==> config.mk <==
export PLATFORM = ihp-sg13g2
export DESIGN_NAME = div_hilo_sequencer
export DESIGN_NICKNAME = d
export VERILOG_FILES = /design/src/rtl/div_hilo_sequencer.sv
export SDC_FILE = /design/constraint.sdc
export NUM_CORES = 1
export LEC_CHECK = 0
export ABC_AREA = 1
export BUFFER_PORTS_ARGS = -buffer_cell sg13g2_buf_4
export CORE_MARGIN = 17
export CORE_UTILIZATION = 31
export DETAILED_ROUTE_END_ITERATION = 12
export SKIP_LAST_GASP = 1
export SYNTH_ARGS = -nofsm -noshare
export SYNTH_HDL_FRONTEND = slang
export SYNTH_SLANG_ARGS = --single-unit
==> constraint.sdc <==
create_clock -name clk -period 1.7 [get_ports clk]
set_input_delay 0.51 -clock clk [delete_from_list [all_inputs] [get_ports clk]]
set_output_delay 0.51 -clock clk [all_outputs]
set_load 0.005 [all_outputs]
==> src/rtl/div_hilo_sequencer.sv <==
// Sequences one divide through the iterative Divider and writes remainder/quotient into HI/LO.
// Optional SIGNED_DIV_EN macro enables two's-complement operands (magnitude divide plus sign fix-up).
module div_hilo_sequencer #(
    parameter int WIDTH          = 32,
    parameter int TIMEOUT_CYCLES = 80
) (
    input  logic                 clk,
    input  logic                 reset,
    input  logic                 start,
    input  logic [WIDTH-1:0]     dividend,
    input  logic [WIDTH-1:0]     divisor,
    output logic                 busy,
    output logic                 done,
    output logic [WIDTH-1:0]     div_q,
    output logic [WIDTH-1:0]     div_m,
    output logic                 div_rst_n,
    input  logic [2*WIDTH-1:0]   div_result,
    input  logic                 div_finish,
    output logic [WIDTH-1:0]     hi_out,
    output logic [WIDTH-1:0]     lo_out,
    output logic                 dbz,
    output logic                 tmo
);

    typedef enum logic [2:0] {IDLE, LOAD, RUN, CAPTURE, DONE} state_t;

    localparam int CNT_W = $clog2(TIMEOUT_CYCLES + 1);
    localparam logic [CNT_W-1:0] CNT_LAST = CNT_W'(TIMEOUT_CYCLES - 1);

    state_t           state;
    logic [CNT_W-1:0] cnt;
    logic [WIDTH-1:0] rem;
    logic [WIDTH-1:0] quot;
    logic [WIDTH-1:0] load_q;
    logic [WIDTH-1:0] load_m;
    logic [WIDTH-1:0] cap_hi;
    logic [WIDTH-1:0] cap_lo;
    logic [WIDTH-1:0] dbz_lo;

    assign rem  = div_result[2*WIDTH-1:WIDTH];
    assign quot = div_result[WIDTH-1:0];

`ifdef SIGNED_DIV_EN
    // Only the operand signs are needed after LOAD; the Divider holds the magnitudes.
    logic q_neg;
    logic r_neg;

    assign load_q = dividend[WIDTH-1] ? -dividend : dividend;
    assign load_m = divisor[WIDTH-1]  ? -divisor  : divisor;
    assign cap_lo = q_neg ? -quot : quot;
    assign cap_hi = r_neg ? -rem  : rem;
    assign dbz_lo = dividend[WIDTH-1] ? WIDTH'(1) : '1;

    always_ff @(posedge clk or negedge reset) begin
        if (!reset) begin
            q_neg <= 1'b0;
            r_neg <= 1'b0;
        end else if (state == IDLE && start) begin
            q_neg <= dividend[WIDTH-1] ^ divisor[WIDTH-1];
            r_neg <= dividend[WIDTH-1];
        end
    end
`else
    assign load_q = dividend;
    assign load_m = divisor;
    assign cap_lo = quot;
    assign cap_hi = rem;
    assign dbz_lo = '1;
`endif

    // Operands go to the Divider on the accepting edge so they are stable through LOAD
    // before div_rst_n releases it.
    always_ff @(posedge clk or negedge reset) begin
        if (!reset) begin
            state     <= IDLE;
            cnt       <= '0;
            busy      <= 1'b0;
            done      <= 1'b0;
            div_q     <= '0;
            div_m     <= '0;
            div_rst_n <= 1'b0;
            hi_out    <= '0;
            lo_out    <= '0;
            dbz       <= 1'b0;
            tmo       <= 1'b0;
        end else begin
            done <= 1'b0;
            case (state)
                IDLE: begin
                    div_rst_n <= 1'b0;
                    if (start) begin
                        dbz <= 1'b0;
                        tmo <= 1'b0;
                        if (divisor == '0) begin
                            hi_out <= dividend;
                            lo_out <= dbz_lo;
                            dbz    <= 1'b1;
                            done   <= 1'b1;
                            state  <= DONE;
                        end else begin
                            div_q <= load_q;
                            div_m <= load_m;
                            busy  <= 1'b1;
                            state <= LOAD;
                        end
                    end
                end
                LOAD: begin
                    cnt       <= '0;
                    div_rst_n <= 1'b1;
                    state     <= RUN;
                end
                RUN: begin
                    if (div_finish) begin
                        div_rst_n <= 1'b0;
                        cnt       <= '0;
                        state     <= CAPTURE;
                    end else if (cnt == CNT_LAST) begin
                        div_rst_n <= 1'b0;
                        cnt       <= '0;
                        tmo       <= 1'b1;
                        busy      <= 1'b0;
                        done      <= 1'b1;
                        state     <= DONE;
                    end else begin
                        cnt <= cnt + 1'b1;
                    end
                end
                CAPTURE: begin
                    hi_out <= cap_hi;
                    lo_out <= cap_lo;
                    busy   <= 1'b0;
                    done   <= 1'b1;
                    state  <= DONE;
                end
                DONE: begin
                    state <= IDLE;
                end
                default: begin
                    state <= IDLE;
                end
            endcase
        end
    end

endmodule

== Word-level counts from Yosys, hierarchy flattened ==
Cells that the tools add are included.

* Bits in registers: 143
* Bits of input ports: 132
* Output and inout bits: 133

* Add/sub/neg operators: 1
* Eq/ne operators: 10
* Mux-type cells: 30
* Bitwise logic cells: 1
* Reduce and logical (&&, ||, !) cells: 14

{| class="wikitable"
|+ Operator list
! operator !! count
|-
| $mux 32 || 4
|-
| $pmux 32 s2 || 2
|-
| $logic_not 32->1 || 1
|-
| $mux 7 || 2
|-
| $pmux 7 s2 || 1
|-
| $mux 1 || 12
|-
| $mux 3 || 4
|-
| $pmux 3 s4 || 1
|-
| $ne 2x2->1 const B || 5
|-
| $pmux 1 s3 || 3
|-
| $add 7x1->7 const B || 1
|-
| $eq 7x7->1 const B || 1
|-
| $eq 3x2->1 const B || 2
|-
| $reduce_and 2->1 || 3
|-
| $reduce_and 3->1 || 2
|-
| $reduce_bool 2->1 || 3
|-
| $reduce_bool 3->1 || 2
|-
| $reduce_and 5->1 || 1
|-
| $reduce_and 4->1 || 1
|-
| $eq 3x1->1 const B || 1
|-
| $logic_not 3->1 || 1
|-
| $ne 3x3->1 const B || 1
|-
| $pmux 1 s2 || 1
|-
| $not 1->1 || 1
|}

== Longest topological paths before layout ==
* Depth in word-level cells: 4
* Mapped depth: 11
* Gate-level depth less buffers: 9

== Worst setup path after synthesis ==
No wires, ideal clock.

* Kind: input port to flip-flop
* Start point: input divisor[22]
* End point: register hi_out[24]
* Library setup time: 118 ps
* Arrival: 1,204 ps
* Data required time: 1,582 ps
* Setup slack: 378 ps
* Stages: 11
* Cell sequence: nor2_1 -> nand2_1 -> nor2_2 -> nand2_2 -> nor2_2 -> nand2_2 -> nand2_2 -> buf_8 -> buf_8 -> nand2_1 -> nand2_1

* Longest elaborated chain between the ends: 3

{| class="wikitable"
|+ Ends and longest elaborated chain
! what !! line !! RTL
|-
| from (decl) || 11 || <nowiki>input logic [WIDTH-1:0] divisor,</nowiki>
|-
| $logic_not 32->1 || 94 || <nowiki>if (divisor == '0) begin</nowiki>
|-
| $ne 2x2->1 (no source line) || n/a ||
|-
| $reduce_and 3->1 (no source line) || n/a ||
|-
| to (signal assigned) || 95 || <nowiki>hi_out <= dividend;</nowiki>
|-
| to (signal assigned) || 130 || <nowiki>hi_out <= cap_hi;</nowiki>
|-
| to (decl) || 19 || <nowiki>output logic [WIDTH-1:0] hi_out,</nowiki>
|}

No other way between the ends.
A chain may end at the register's enable or synchronous reset.

== Worst setup path in the final report ==
* Start point: input divisor[3]
* End point: register div_q[4]

* Longest elaborated chain between the ends: 3

{| class="wikitable"
|+ Ends and longest elaborated chain
! what !! line !! RTL
|-
| $logic_not 32->1 || 94 ||
|-
| $not 1->1 (no source line) || n/a ||
|-
| $reduce_and 3->1 (no source line) || n/a ||
|-
| to (signal assigned) || 101 || <nowiki>div_q <= load_q;</nowiki>
|-
| to (decl) || 14 || <nowiki>output logic [WIDTH-1:0] div_q,</nowiki>
|}

No other way between the ends.

==> reports/results.txt <==
Routed wire length per instance: 26.8 um. From synthesis to final layout, the design area changed by 48.4%. In this run, CTS created clock tree buffers numbering 49.

For this design the static power due to leakage is 1.40 uW. STA puts the critical path data required time at 1.93 ns. For the well-tap cell count, the log shows 0. The buffer cell driving the clock tree root was buf_8. Measured on the finished design, the core utilization comes to 47.5%. Sequential cells were found to cover 57.4% of the synthesized design area.

In this run the worst hold path is classified as flop to flop. Residual antenna-violating net count after detailed routing: 0. The final HPWL from detailed placement was 25500 um.

The global-route wire length before repair was 47300 um. After clock tree synthesis, the clock-pin slew on the worst setup and hold paths is 0.03 ns. The minimum clock period came out at 1.40 ns. Leaving out fill and tap cells, the most frequent cells in the layout are buf_4, nand2_1, dfrbpq_1.

At the later pin of the worst-skew pair, clock insertion delay measures 0.38 ns. Power spread over the standard cell area amounts to 883 nW/um^2. Counting stages on the worst path, the most repeated cell is nor2_1. The H-tree depth reported by CTS was 5; the number of stages on the worst hold path was 2. Gates resized during post-CTS repair numbered 0.

Pin count of the biggest net entering global routing: 17. The antenna diode count is 0. The detailed router put a total of 16400 um of wire on Metal2.

STA classifies the critical path endpoint as a flop. The tools report the number of distinct library cell variants in the gate-level netlist after synthesis as 21. The synthesized design devotes to its leading area cell type 57.4% of total area.

The net count of the mapped netlist came out at 908. Final worst clock skew: 0.0257 ns. The congestion estimate from routability-driven global placement came to 0.586. In the detailed route, the total length drawn on Metal4 is 551 um. For the pin with the worst max-slew slack, the measured transition is 0.247 ns. In this run, synthesis produced a sequential element count of 143. Hold is met by 0.296 ns.

The critical path goes through buf_4 -> nor2_1 -> nand2_1 -> nor2_1 -> nand2_2 -> nor2_2 -> nor2b_2 -> buf_8 -> buf_8 -> buf_1 -> nor2_1 -> a21oi_1. After synthesis, the cell types taking the most area are dfrbpq_1, nand2_1, o21ai_1. The number of placement rows came out at 51. The worst path uses 82.5% of the clock period.

The setup path with the least slack is of type primary input to flop. The chip height was 232 um; the initial core utilization was 32.0%. The deepest clock path buffer count was 3. The global route total overflow was 0. Setup repair after global routing left no endpoint under its margin. VDD sags by at most 11.6 mV. The final reports fail on fanout limit. The run gives 0 as the final count of negative-setup-slack endpoints. For the number of design-rule violations left by the first detailed-router iteration, the log shows 278.

The post-route netlist has 31.5% of its cells at a drive strength greater than 1. The logs give 0 for the initial antenna violation count and 265 for the number of I/O pins. The count of buffers added on input and output ports is 264. TritonCTS built the clock tree.

The final number of hold-violating endpoints was 0. Summing every instance area after synthesis gives 12200 um^2. The overall global routing resource usage came out at 7.67%.

Timing would allow up to 713 MHz. The tree built by TritonCTS fans out to 143 sinks. The die footprint is 54000 um^2. Measured against its own limit, the worst slew margin works out to 90.1%. For the number of max-fanout violations in the final report, the log shows 1. Wire segments on Metal3 add up to 14300 um in the final route.

The flow ran to the end, but the final reports show violations. The chip width was 232 um; the number of vias per cell after detailed routing was 5.33. STA classifies the critical path startpoint as a primary input. Counting cells, the worst reg-to-reg path comes to 11. The tool flagged a number of max-cap violations equal to 0. The logs give 31300 um for the total routed wirelength and 0 for the number of buffers inserted by post-CTS setup repair. The core region is 38100 um^2. The total number of vias is 6222, and the largest fanout on the critical path is 8. The via count of the first global-routing pass was 6731.

The commonest non-fill, non-tap cell in the layout is buf_4. The logs give 1 for the number of warnings printed during yosys synthesis and 0 for the count of pins over their slew limit. Synthesis produced a netlist whose cell count is 776. In this run, post-CTS hold repair placed 0 buffers. For this run, the detailed router's first-pass iteration total came to 4. The slowest stage of the critical path is the nor2_1 cell.

After synthesis, the mean cell area works out to 15.7 um^2. The number of DRC violations after detailed routing was 0; the arrival time at the worst endpoint was 1.63 ns. For this run, the slowest stage of the critical path takes 0.16 ns.

Number of nets in the finished design: 1286. Cell type contributing the most total cell area after synthesis: dfrbpq_1.
metal layers:
| metal | GRT usage, % | part of all wire, % |
|---|---|---|
| Metal4 | 0 | 1.8 |
| Metal5 | 0 | 0 |
| Metal3 | 12.8 | 46 |
| Metal2 | 18.5 | 52 |
path summary, 6_finish.rpt:
kind / from / end / slack, ns
worst max-delay path: divisor[3] / div_q[4] / 0.30
max in group asynchronous: reset / div_q[24] / 0.81
min in group asynchronous: reset / div_q[8] / 0.39
worst min register to register: lo_out[9] / lo_out[9] / 0.30
worst min-delay path: lo_out[9] / lo_out[9] / 0.30
worst max register to register: state[1] / hi_out[2] / 0.32
synth_stat cells (all sizes together):
library cell	instances
nor3	12
nor4	1
mux2	6
nand2	222
inv	84
buf	45
nor2b	2
a21oi	31
o21ai	68
nor2	62
dfrbpq	143
nand2b	33
nand3	67
registers in the layout, summed over array words and instances (netlist names), 3 cells and up:
register,cells
div_m,32
lo_out,32
state,3
div_q,32
hi_out,32
cnt,7
per-stage QoR:
step / cell area [um^2] / setup TNS, ns / setup slack, ns / power, uW / instances
2_1_floorplan: 12200 / 0 / 0.378 / 9180 / 776
3_3_place_gp: 16500 / -0.0132 / -0.00606 / 12000 / 1102
3_5_place_dp: 16500 / -0.291 / -0.0676 / 12100 / 1103
4_1_cts: 18100 / 0 / 0.289 / 16200 / 1167
5_1_grt: 18100 / 0 / 0.0489 / 16900 / 1167
6_report: 18100 / 0 / 0.298 / 16000 / 1167
report_power, final:
group	switching, uW	internal (uW)
logic	2030	2590
clock network	1220	2810
registers	585	6750
critical path: cells and delay by family:
kind,cells,cell delay [ns]
buffers and inverters,4,0.38
and+or+nand+nor,7,0.69
AOI/OAI and AO/OA,1,0.05
logic make-up after synthesis:
| group | Yosys count | share of synthesized area [%] |
|---|---|---|
| compound gates | 99 | 7.36 |
| mux | 6 | 0.892 |
| simple gates | 399 | 25.8 |
| flops | 143 | 57.4 |
| buf+inv | 129 | 8.53 |
layout make-up:
| class | count | area [um^2] |
|---|---|---|
| Fill cell | 2262 | 20000 |
| Sequential cell | 143 | 7010 |
| Timing Repair Buffer | 372 | 4900 |
| Multi-Input combinational cell | 504 | 4160 |
| Clock buffer | 49 | 1500 |
| Inverter | 84 | 463 |
| Clock inverter | 15 | 81.6 |
(Power assumes the default switching activity.)
